$ cat src/rtl/btn_debounce_repeat.sv
// Per-channel button conditioner: 2-FF sync, debounce FSM, press pulse plus optional hold-to-repeat (macro BTN_AUTOREPEAT_EN).
// Latency: press pulse DEB_CYCLES+2 clk after raw is first sampled; outputs registered.
// Backpressure: none; ena=0 freezes FSM/timers and drops any pulse due on that cycle.
module btn_debounce_repeat #(
    parameter int CHANNELS     = 3,
    parameter int TMR_W        = 20,
    parameter int DEB_CYCLES   = 10000,
    parameter int REPEAT_DELAY = 500000,
    parameter int REPEAT_RATE  = 100000
) (
    input  logic                clk,
    input  logic                rst_n,
    input  logic                ena,
    input  logic [CHANNELS-1:0] btn_raw,
    output logic [CHANNELS-1:0] btn_level,
    output logic [CHANNELS-1:0] btn_pulse,
    output logic [CHANNELS-1:0] btn_held
);

`ifdef BTN_AUTOREPEAT_EN
    localparam bit AUTOREPEAT = 1'b1;
`else
    localparam bit AUTOREPEAT = 1'b0;
`endif

    localparam logic [TMR_W-1:0] DEB_LAST   = TMR_W'(DEB_CYCLES - 1);
    localparam logic [TMR_W-1:0] DELAY_LAST = TMR_W'(REPEAT_DELAY - 1);
    localparam logic [TMR_W-1:0] RATE_LAST  = TMR_W'(REPEAT_RATE - 1);

    typedef enum logic [2:0] {
        IDLE,
        DEB_PRESS,
        HOLD,
        REPEAT,
        DEB_RELEASE
    } state_t;

    logic [CHANNELS-1:0] sync1_q;
    logic [CHANNELS-1:0] sync2_q;

    always_ff @(posedge clk or negedge rst_n) begin
        if (!rst_n) begin
            sync1_q <= '0;
            sync2_q <= '0;
        end else begin
            sync1_q <= btn_raw;
            sync2_q <= sync1_q;
        end
    end

    function automatic logic [TMR_W-1:0] tmr_inc(input logic [TMR_W-1:0] t);
        return (t == '1) ? t : t + TMR_W'(1);
    endfunction

    for (genvar g = 0; g < CHANNELS; g++) begin : g_ch
        state_t           state_q;
        logic [TMR_W-1:0] timer_q;
        logic             drop_q;
        logic             level_q;
        logic             pulse_q;
        logic             held_q;
        logic             due;
        logic             sync;

        assign sync = sync2_q[g];

        // A pulse-emitting transition is due this cycle
        always_comb begin
            due = 1'b0;
            case (state_q)
                DEB_PRESS: due = sync && (timer_q == DEB_LAST);
                HOLD:      due = AUTOREPEAT && sync && (timer_q == DELAY_LAST);
                REPEAT:    due = sync && (timer_q == RATE_LAST);
                default:   due = 1'b0;
            endcase
        end

        always_ff @(posedge clk or negedge rst_n) begin
            if (!rst_n) begin
                state_q <= IDLE;
                timer_q <= '0;
                drop_q  <= 1'b0;
                level_q <= 1'b0;
                pulse_q <= 1'b0;
                held_q  <= 1'b0;
            end else begin
                pulse_q <= 1'b0;
                if (!ena) begin
                    // Remember that a pulse was due while frozen so it is discarded, not replayed
                    drop_q <= due;
                end else begin
                    drop_q <= 1'b0;
                    case (state_q)
                        IDLE: begin
                            if (sync) begin
                                state_q <= DEB_PRESS;
                                timer_q <= '0;
                            end
                        end
                        DEB_PRESS: begin
                            if (!sync) begin
                                state_q <= IDLE;
                            end else if (due) begin
                                state_q <= HOLD;
                                timer_q <= '0;
                                level_q <= 1'b1;
                                held_q  <= 1'b1;
                                pulse_q <= !drop_q;
                            end else begin
                                timer_q <= tmr_inc(timer_q);
                            end
                        end
                        HOLD, REPEAT: begin
                            if (!sync) begin
                                state_q <= DEB_RELEASE;
                                timer_q <= '0;
                                held_q  <= 1'b0;
                            end else if (due) begin
                                state_q <= REPEAT;
                                timer_q <= '0;
                                pulse_q <= !drop_q;
                            end else begin
                                timer_q <= tmr_inc(timer_q);
                            end
                        end
                        DEB_RELEASE: begin
                            if (sync) begin
                                state_q <= HOLD;
                                timer_q <= '0;
                                held_q  <= 1'b1;
                            end else if (timer_q == DEB_LAST) begin
                                state_q <= IDLE;
                                level_q <= 1'b0;
                            end else begin
                                timer_q <= tmr_inc(timer_q);
                            end
                        end
                        default: state_q <= IDLE;
                    endcase
                end
            end
        end

        assign btn_level[g] = level_q;
        assign btn_pulse[g] = pulse_q;
        assign btn_held[g]  = held_q;
    end

endmodule
$ cat config.mk
export PLATFORM = ihp-sg13g2
export DESIGN_NAME = btn_debounce_repeat
export DESIGN_NICKNAME = d
export VERILOG_FILES = /design/src/rtl/btn_debounce_repeat.sv
export SDC_FILE = /design/constraint.sdc
export NUM_CORES = 1
export LEC_CHECK = 0
export ABC_AREA = 0
export BUFFER_PORTS_ARGS = -buffer_cell sg13g2_buf_2
export CAP_MARGIN = 20
export CORE_ASPECT_RATIO = 2
export CORE_MARGIN = 20
export CORE_UTILIZATION = 55
export CTS_BUF_LIST = sg13g2_buf_4
export DETAILED_ROUTE_END_ITERATION = 8
export GPL_TIMING_DRIVEN = 1
export HOLD_SLACK_MARGIN = 0.12
export PLACE_DENSITY = 0.76
export SLEW_MARGIN = 20
export SYNTH_ARGS = -nofsm -noshare
export SYNTH_HDL_FRONTEND = slang
export SYNTH_SLANG_ARGS = --single-unit
$ cat constraint.sdc
create_clock -name clk -period 1.4 [get_ports clk]
set_input_delay 0.28 -clock clk [delete_from_list [all_inputs] [get_ports clk]]
set_output_delay 0.28 -clock clk [all_outputs]
set_load 0.01 [all_outputs]
==> impl_metrics.py, run 1 <==
metrics = {
    "floorplan": {
        "die_w_um": 136,
        "ios": 15,
        "die_area_um2": 31500,
        "nWellTaps": 0,
        "die_height_um": 232,
        "initial_core_util_pct": 56.1,
        "core_um2": 18100,
        "rows": 50,
    },
    "timing": {
        "maxSlewViolCount": 0,
        "slew_headroom_pct": 90.0,
        "rsz0062_at_grt": "true",
        "fin_crit_sh_pct": 100,
        "max_freq_ghz": 0.712,
        "finalSetupViolCount": 1,
        "fin_crit_ns": 1.41,
        "worstMarginPinSlew_ns": 0.250,
        "drv_fanout": 1,
        "skew_ns": 0.00848,
        "hold_viol": 0,
        "layout_setup_ws_ns": -0.00543,
        "whs_ns": 0.197,
    },
    "finish": {
        "diodes": 0,
        "final_util_pct": 63.7,
        "drive_above_1_share_pct": 17.8,
        "nets": 836,
        "syn_to_final_growth_pct": 13.7,
        "layout.cells.non_filler": 837,
    },
    "routing": {
        "ant_nets": 0,
        "topRoutingLayerUsed": "Metal5",
        "dr.first_iter.drc_count": 710,
        "drcViolationCount": 0,
        "wl_metal4_mm": 3.21,
        "drt_pass1_iterations": 5,
        "totalWireLength_mm": 21.9,
        "route.metal3.wl_mm": 6.87,
        "vias": 6081,
        "wl_per_cell_um": 26.2,
        "via_per_inst": 7.27,
        "wl_metal2_mm": 11.8,
    },
    "power_and_ir_drop": {
        "cell_internal_pwr_mw": 4.34,
        "pwr-share-seq_pct": 66.1,
        "vdd_ir_drop_max_v": 0.00737,
        "p_leak_nw": 471,
        "p_per_area_nw_per_um2": 481,
        "switching_power_mw": 1.19,
        "p_comb_share_pct": 15.1,
        "p_sw_share_pct": 21.5,
        "clockPowerShare_pct": 18.8,
        "p_total_mw": 5.53,
    },
    "clock_network": {
        "clock_latency_ns": 0.30,
        "numCtsBuffers": 17,
        "cts_tree": "done",
        "htreeDepth": 4,
        "clkSlewWorstSetupHoldPaths_ns": 0.05,
        "clock-root-buffer": "buf_4",
        "clockBufferDepth": 2,
        "cts_sinks": 87,
    },
    "global_route": {
        "grt_pass1_wl_mm": 33.8,
        "antenna_found_initial": 0,
        "grt_max_degree": 17,
        "first_global_vias": 5205,
        "grt_overflow_total": 0,
        "grt_usage_pct": 9.58,
    },
    "synth": {
        "yosys.cell_types.count": 36,
        "synth_area_um2": 10100,
        "ys_seq_elements": 87,
        "yosys_warnings": 1,
        "synthMostInstantiatedCell": "dfrbpq_1",
        "syn_inst": 705,
        "yosysTopAreaCell": "dfrbpq_1",
        "synth_top_area_share_pct": 42.1,
        "synthesis.nets": 711,
        "ys.flop_type": "dfrbpq_1",
        "syn-mean-instance-area_um2": 14.4,
        "seq_area_frac_synth_pct": 42.1,
        "synth_area_leaders": "dfrbpq_1, o21ai_1, nand3_1, nor2_1, nand2_1",
        "yosys-top-cells-count": "dfrbpq_1, o21ai_1, nor2_1",
    },
    "placement": {
        "dp_cells": 786,
        "preCtsSetupSlack_ns": -0.0647,
        "gp_congestion": 0.486,
        "hpwl_mm": 17.0,
        "portBuffers": 14,
    },
    "critical_path": {
        "start_kind": "register",
        "path_class": "reg -> reg",
        "end_kind": "register",
        "cp_max_fo": 6,
        "critPathRequiredTime_ns": 1.59,
        "crit_arrival_ns": 1.59,
    },
    "run_status": {
        "status": "complete, but fails checks",
        "violations": "fanout limit, setup timing",
    },
    "worst_hold_path": {
        "hp-class": "reg -> reg",
    },
    "job": {
        "drv_cap": 0,
    },
}
-- power groups by stage --
| stage | clock network (mW) | registers (mW) | logic, mW |
|---|---|---|---|
| floorplan | 0 | 3.65 | 0.630 |
| global placement | 0 | 3.68 | 0.746 |
| detailed placement | 0 | 3.69 | 0.768 |
| CTS | 1.06 | 3.64 | 0.780 |
| global route | 1.17 | 3.66 | 0.928 |
| finish | 1.04 | 3.65 | 0.836 |
-- logic make-up after synthesis --
group,Yosys count,share of synthesized area [%]
AND/OR/NAND/NOR,341,32.2
AO/OA/AOI/OAI,161,15.9
buffers and inverters,115,9.57
flip-flops,87,42.1
multiplexers,1,0.197
-- layout make-up --
type	instances	area, µm²
clock buffer	17	247
clock inverter	9	49.0
fill	932	6550
inverter	54	294
multi-input combinational	503	5090
sequential	87	4290
timing repair buffer	167	1540
-- critical path, cell delays in order (launching register included) --
cell and delay [ns]:
dfrbpq_1 0.23, nand4_1 0.16, or4_1 0.24, buf_1 0.14, nor3_2 0.17, nand4_1 0.18, nand2_1 0.08, a22oi_1 0.07
-- what timing repair did --
action | 4_1_cts | 5_1_grt
pin swaps | 3 | 34
hold endpoints to repair | 4 | 0
setup endpoints to repair | 12 | 63
hold buffers | 4 | 0
resized for setup | 4 | 67
setup buffers | 1 | 20
-- path summary, 6_finish.rpt --
| path | slack (ns) | from | endpoint | depth (start not counted) |
|---|---|---|---|---|
| max in group asynchronous | 0.79 | rst_n | g_ch[1].state_q[0] | 3 |
| max | -0.005 | g_ch[2].timer_q[6] | g_ch[2].timer_q[18] | 7 |
| min in group asynchronous | 0.24 | rst_n | g_ch[1].timer_q[2] | 1 |
| min reg2reg | 0.20 | sync1_q[0] | sync2_q[0] | 0 |
| min | 0.20 | sync1_q[0] | sync2_q[0] | 0 |
| max reg2reg | -0.005 | g_ch[2].timer_q[6] | g_ch[2].timer_q[18] | 7 |
-- routing by layer --
metal	global-route usage (%)	up-vias
Metal3	10.1	470
Metal5	0	-
Metal2	29.0	2773
Metal4	1.33	6
Metal1	-	2832
-- layout by cell type (no fill, tap or decap), types with 6 or more instances in the layout --
master / netlist / final
buf_1: 26 / 92
and4_1: 10 / 10
buf_2: 18 / 55
a21oi_1: 42 / 37
buf_4: 11 / 27
or2_1: 7 / 7
nand4_1: 34 / 34
nor4_1: 17 / 7
nor2_2: 1 / 6
a22oi_1: 28 / 28
nand2b_1: 21 / 21
or4_1: 9 / 9
and2_1: 13 / 13
a221oi_1: 10 / 10
and3_1: 8 / 7
o21ai_1: 69 / 69
dfrbpq_1: 87 / 72
a21o_1: 10 / 9
nor3_2: 3 / 7
dfrbpq_2: 0 / 15
nor2b_1: 11 / 11
inv_1: 54 / 63
nand2_1: 55 / 52
a21oi_2: 2 / 7
nor2_1: 58 / 53
nor3_1: 22 / 18
nand3_1: 53 / 53
nor4_2: 5 / 15
-- stage by stage --
stage                     area [µm²]  TNS (ns)
after global routing           11500    -0.911
after floorplan                10100         0
final                          11500  -0.00543
after CTS                      11000         0
after detailed placement       10600    -0.319
after global placement         10600         0
-- registers in the layout, summed over array words and instances, names as in the netlist --
name	count
g_ch.timer_q	60
g_ch.state_q	9
g_ch.drop_q	3
g_ch.held_q	3
g_ch.level_q	3
g_ch.pulse_q	3
sync1_q	3
sync2_q	3
(Power assumes the default switching activity.)
==> inputs of run 2 (changes only) <==
RECOVER_POWER = 100   (was not set)
SKIP_LAST_GASP = 1   (was not set)
==> run 2 against run 1 <==
First-iteration DRC count down 8.6%. Routed wire length down 0.71%. Critical path type unchanged. Combinational power down 2%. The run ends with fanout limit unresolved. Sequential share of layout area up 0.36 points. Critical path depth up 1. Power down 0.37%. Clock skew down 0.00071 ns. Clock-buffer cell count unchanged. Global-route usage unchanged. Register-to-register slack about the same. Design area down 0.96%. Fmax up 0.58%.
==> impl_metrics.py, run 2 (synthesis gave the netlist of run 1 again) <==
metrics = {
    "run_status": {
        "status": "complete, but fails checks",
        "violations": "fanout limit",
    },
    "timing": {
        "fin_crit_ns": 1.40,
        "skew_ns": 0.00777,
        "fin_setup_tns_ns": 0,
        "slew_headroom_pct": 89.4,
        "layout_setup_ws_ns": 0.00267,
        "rsz0062_at_grt": "true",
        "max_freq_ghz": 0.716,
        "hold_viol": 0,
        "drv_fanout": 1,
        "maxSlewViolCount": 0,
        "fin_crit_sh_pct": 99.8,
        "worstMarginPinSlew_ns": 0.265,
        "whs_ns": 0.197,
        "finalSetupViolCount": 0,
    },
    "floorplan": {
        "die_w_um": 136,
        "die_area_um2": 31500,
        "rows": 50,
        "ios": 15,
        "die_height_um": 232,
        "nWellTaps": 0,
        "core_um2": 18100,
        "initial_core_util_pct": 56.1,
    },
    "critical_path": {
        "path_class": "reg -> reg",
        "r2r_end": "g_ch[2].timer_q[4]",
        "start_kind": "register",
        "rrSetupSlack_ns": 0.003,
        "cp_max_fo": 6,
        "r2r_start": "g_ch[2].timer_q[7]",
        "critPathRequiredTime_ns": 1.56,
        "crit_end": "g_ch[2].timer_q[4]",
        "crit_arrival_ns": 1.56,
        "end_kind": "register",
        "r2r_cells": 8,
        "crit_start": "g_ch[2].timer_q[7]",
    },
    "clock_network": {
        "cts_tree": "done",
        "cts_sinks": 87,
        "clockBufferDepth": 2,
        "clock-root-buffer": "buf_4",
        "htreeDepth": 4,
        "clock_latency_ns": 0.30,
        "clkSlewWorstSetupHoldPaths_ns": 0.05,
        "numCtsBuffers": 17,
    },
    "finish": {
        "reg.largest.list": "g_ch.timer_q (60), g_ch.state_q (9)",
        "syn_to_final_growth_pct": 12.6,
        "drive_above_1_share_pct": 14.7,
        "final_common_cell": "buf_1",
        "nets": 836,
        "regMostFlops": "g_ch.timer_q",
        "layout_common_cells": "buf_1, dfrbpq_1, o21ai_1",
        "final_util_pct": 63.1,
        "diodes": 0,
        "largest_reg_flops": 60,
    },
    "routing": {
        "vias": 6034,
        "wl_per_cell_um": 26.0,
        "drt_pass1_iterations": 5,
        "dr.first_iter.drc_count": 649,
        "totalWireLength_mm": 21.8,
        "drcViolationCount": 0,
        "ant_nets": 0,
        "via_per_inst": 7.21,
    },
    "worst_hold_path": {
        "hp-class": "reg -> reg",
    },
    "global_route": {
        "grt_max_degree": 17,
        "grt_pass1_wl_mm": 33.8,
        "grt_overflow_total": 0,
        "grt_usage_pct": 9.58,
        "antenna_found_initial": 0,
        "first_global_vias": 5205,
    },
    "placement": {
        "portBuffers": 14,
        "preCtsSetupSlack_ns": -0.0647,
        "gp_congestion": 0.486,
        "hpwl_mm": 17.0,
    },
    "power_and_ir_drop": {
        "p_per_area_nw_per_um2": 483,
        "p_leak_nw": 473,
        "vdd_ir_drop_max_v": 0.00738,
    },
    "job": {
        "drv_cap": 0,
    },
}
==> run 2: cell count changes in the layout (fill, tap and decap cells not counted) <==
cell     change
nor2_1       +2
a21oi_2      -1
a21oi_1      +1
nor2_2       -2
buf_4        -2
buf_16       -1
nor4_2       -1
buf_1       +22
buf_2       -19
nor4_1       +1
==> run 2: report_power, final <==
part | internal, mW | switching, mW | total [mW]
Clock | 0.462 | 0.576 | 1.04
Sequential | 3.55 | 0.103 | 3.65
Combinational | 0.312 | 0.504 | 0.817
==> run 2: layout make-up <==
cell class / count / area [µm²]
clock inverters: 9 / 49.0
inverters: 54 / 294
repair buffers: 167 / 1450
fillers: 943 / 6660
flip-flops and latches: 87 / 4290
multi-input cells: 503 / 5060
clock buffers: 17 / 247
==> run 2: critical path, cell delays in order, from the launching register on <==
cell and delay (ns):
dfrbpq_2 0.22, buf_1 0.10, and4_1 0.17, nand4_1 0.15, nor4_2 0.19, nor4_2 0.10, nor3_2 0.17, buf_8 0.13
a221oi_1 0.04
==> run 2: how the worst min path moves through the flow <==
stage,cells after the start,end,slack (ns),startpoint
after floorplan,0,sync2_q[0],0.18,sync1_q[0]
after global placement,0,sync2_q[0],0.18,sync1_q[0]
after detailed placement,0,sync2_q[0],0.19,sync1_q[0]
after CTS,0,sync2_q[0],0.20,sync1_q[0]
after global routing,0,sync2_q[0],0.20,sync1_q[0]
final,0,sync2_q[0],0.20,sync1_q[0]
==> run 2: timing repair <==
item                                    4_1_cts  5_1_grt
endpoints found under the hold margin         4        0
endpoints found under the setup margin       12       63
setup buffers                                 1       20
hold buffers                                  4        0
gates resized for setup                       4       64
pin swaps                                     3       31
==> run 2: stage by stage <==
stage / total power [mW] / instance area, µm² / cells
5_1_grt: 5.74 / 11400 / 837
4_1_cts: 5.48 / 11000 / 817
6_report: 5.51 / 11400 / 837
2_1_floorplan: 4.28 / 10100 / 705
3_5_place_dp: 4.46 / 10600 / 786
3_3_place_gp: 4.43 / 10600 / 786
==> run 2: routing by layer <==
metal	global-route usage (%)	routed length [µm]
Metal2	29.0	11600
Metal4	1.33	3360
Metal3	10.1	6780
Metal5	0	3
==> inputs of run 3 (changes only) <==
PLACE_DENSITY = not set   (was 0.76)
PLACE_DENSITY_LB_ADDON = 0.05   (was not set)
RECOVER_POWER = 25   (was 100)
==> run 3 against run 2 <==
The run still ends with fanout limit unresolved. Clock skew is 0.00062 ns lower. Register-to-register slack better by 0.03 ns. Sequential power hardly changed. Worst setup slack better by 0.026 ns. Global-route usage is 0.27 points lower. Utilization is 0.43 points higher. Via count is 2.9% lower. Critical endpoint is now g_ch[2].timer_q[16]. Highest routed layer unchanged.
==> impl_metrics.py, run 3 (synthesis gave the netlist of run 1 again) <==
metrics = {
    "run_status": {
        "status": "complete, but fails checks",
        "violations": "fanout limit",
    },
    "job": {
        "drv_cap": 0,
    },
    "power_and_ir_drop": {
        "vdd_ir_drop_max_v": 0.00625,
        "pwr-share-seq_pct": 66.1,
        "clockPowerShare_pct": 18.7,
        "p_sw_share_pct": 21.5,
        "p_per_area_nw_per_um2": 483,
        "p_leak_nw": 456,
        "switching_power_mw": 1.19,
        "p_comb_share_pct": 15.2,
        "cell_internal_pwr_mw": 4.35,
    },
    "timing": {
        "worstMarginPinSlew_ns": 0.287,
        "slew_headroom_pct": 88.5,
        "layout_setup_ws_ns": 0.0283,
        "hold_viol": 0,
        "rsz0062_at_grt": "true",
        "fin_crit_sh_pct": 98.0,
        "max_freq_ghz": 0.729,
        "finalSetupViolCount": 0,
        "fin_crit_ns": 1.37,
        "drv_fanout": 1,
        "maxSlewViolCount": 0,
        "skew_ns": 0.00715,
    },
    "finish": {
        "multi_input_area_um2": 5040,
        "largest_reg_flops": 60,
        "layout_common_cells": "buf_1, o21ai_1, dfrbpq_1",
        "final_common_cell": "buf_1",
        "layout.cells.non_filler": 850,
        "nets": 849,
        "regMostFlops": "g_ch.timer_q",
        "diodes": 0,
        "drive_above_1_share_pct": 15.4,
        "final_util_pct": 63.6,
        "syn_to_final_growth_pct": 13.4,
        "reg.largest.list": "g_ch.timer_q (60), g_ch.state_q (9)",
        "register_area_um2": 4300,
        "final_area_um2": 11500,
        "fillers": 989,
    },
    "routing": {
        "wl_metal4_mm": 2.13,
        "totalWireLength_mm": 21.3,
        "drcViolationCount": 0,
        "via_per_inst": 6.89,
        "ant_nets": 0,
        "route.metal3.wl_mm": 6.63,
        "dr.first_iter.drc_count": 460,
        "wl_metal2_mm": 12.5,
        "vias": 5856,
        "wl_per_cell_um": 25.1,
        "drt_pass1_iterations": 5,
    },
    "clock_network": {
        "clock_latency_ns": 0.29,
        "clkSlewWorstSetupHoldPaths_ns": 0.05,
        "htreeDepth": 4,
        "cts_sinks": 87,
        "numCtsBuffers": 17,
        "clockBufferDepth": 2,
        "cts_tree": "done",
        "clock-root-buffer": "buf_4",
    },
    "critical_path": {
        "cp_slowest_cell": "or4_1",
        "critPathRequiredTime_ns": 1.54,
        "end_kind": "register",
        "path_class": "reg -> reg",
        "slowest_delay_ns": 0.26,
        "path_cells": "nor4_2, nand4_1, or4_1, a21o_1, buf_4, and2_1, a221oi_1",
        "start_kind": "register",
        "crit_arrival_ns": 1.51,
        "cp_max_fo": 8,
    },
    "global_route": {
        "grt_overflow_total": 0,
        "first_global_vias": 5258,
        "grt_usage_pct": 9.31,
        "grt_max_degree": 17,
        "grt_pass1_wl_mm": 33.4,
        "antenna_found_initial": 0,
    },
    "placement": {
        "dp_cells": 795,
        "gp_congestion": 0.472,
        "preCtsSetupSlack_ns": -0.0793,
        "portBuffers": 14,
        "hpwl_mm": 16.6,
        "placed_area_um2": 10700,
    },
    "floorplan": {
        "initial_core_util_pct": 56.1,
        "nWellTaps": 0,
        "rows": 50,
        "ios": 15,
        "core_um2": 18100,
        "die_area_um2": 31500,
        "die_height_um": 232,
        "die_w_um": 136,
    },
    "worst_hold_path": {
        "hp-class": "reg -> reg",
    },
}
run 3: cell count changes in the layout (fill, tap and decap cells not counted), sizes merged:
cell	before	now
buf	180	194
dlygate4sd3	4	3
run 3: power by group through the flow:
stage	Sequential (mW)	Clock, mW	Combinational, mW
final	3.67	1.04	0.842
after global placement	3.69	0	0.752
after global routing	3.68	1.17	0.935
after CTS	3.65	1.06	0.790
after detailed placement	3.70	0	0.775
after floorplan	3.65	0	0.630
run 3: cell type report:
type / count / share of cell area, %
clock inverters: 9 / 0.427
multi-input cells: 503 / 43.9
inverters: 54 / 2.56
flip-flops and latches: 87 / 37.5
clock buffers: 17 / 2.15
repair buffers: 180 / 13.4
run 3: metrics by stage:
step / total power, mW / hold WS (ns) / setup TNS, ns
after floorplan: 4.28 / 0.184 / 0
after global placement: 4.44 / 0.184 / -0.0176
after detailed placement: 4.47 / 0.188 / -0.263
after CTS: 5.50 / 0.200 / -0.0138
after global routing: 5.78 / 0.212 / -0.445
final: 5.55 / 0.200 / 0
run 3: layer usage:
| layer | up-vias | track usage [%] | part of all wire [%] |
|---|---|---|---|
| Metal1 | 2864 | - | - |
| Metal2 | 2675 | 28.2 | 59 |
| Metal4 | 5 | 0.797 | 10 |
| Metal3 | 312 | 10.2 | 31 |
| Metal5 | - | 0 | 0.23 |
run 3: repair_timing:
item                                    4_1_cts  5_1_grt
pin swaps                                     7       30
endpoints found under the setup margin       22       64
endpoints found under the hold margin         3        0
setup buffers                                 4       22
gates resized for setup                       5       55
hold buffers                                  3        0
run 3: worst max-delay path, delay by kind of cell, from the launching register on:
family | cells | cell delay [ns]
flops | 1 | 0.20
simple gates | 4 | 0.62
buf+inv | 1 | 0.11
compound gates | 2 | 0.29
run 3: final timing paths:
path / endpoint / from / depth (start not counted) / slack [ns]
max: g_ch[2].timer_q[16] / g_ch[2].timer_q[12] / 7 / 0.03
min: sync2_q[0] / sync1_q[0] / 0 / 0.20
max reg2reg: g_ch[2].timer_q[16] / g_ch[2].timer_q[12] / 7 / 0.03
min reg2reg: sync2_q[0] / sync1_q[0] / 0 / 0.20
max in group asynchronous: g_ch[2].state_q[0] / rst_n / 3 / 0.49
min in group asynchronous: g_ch[1].state_q[0] / rst_n / 1 / 0.40
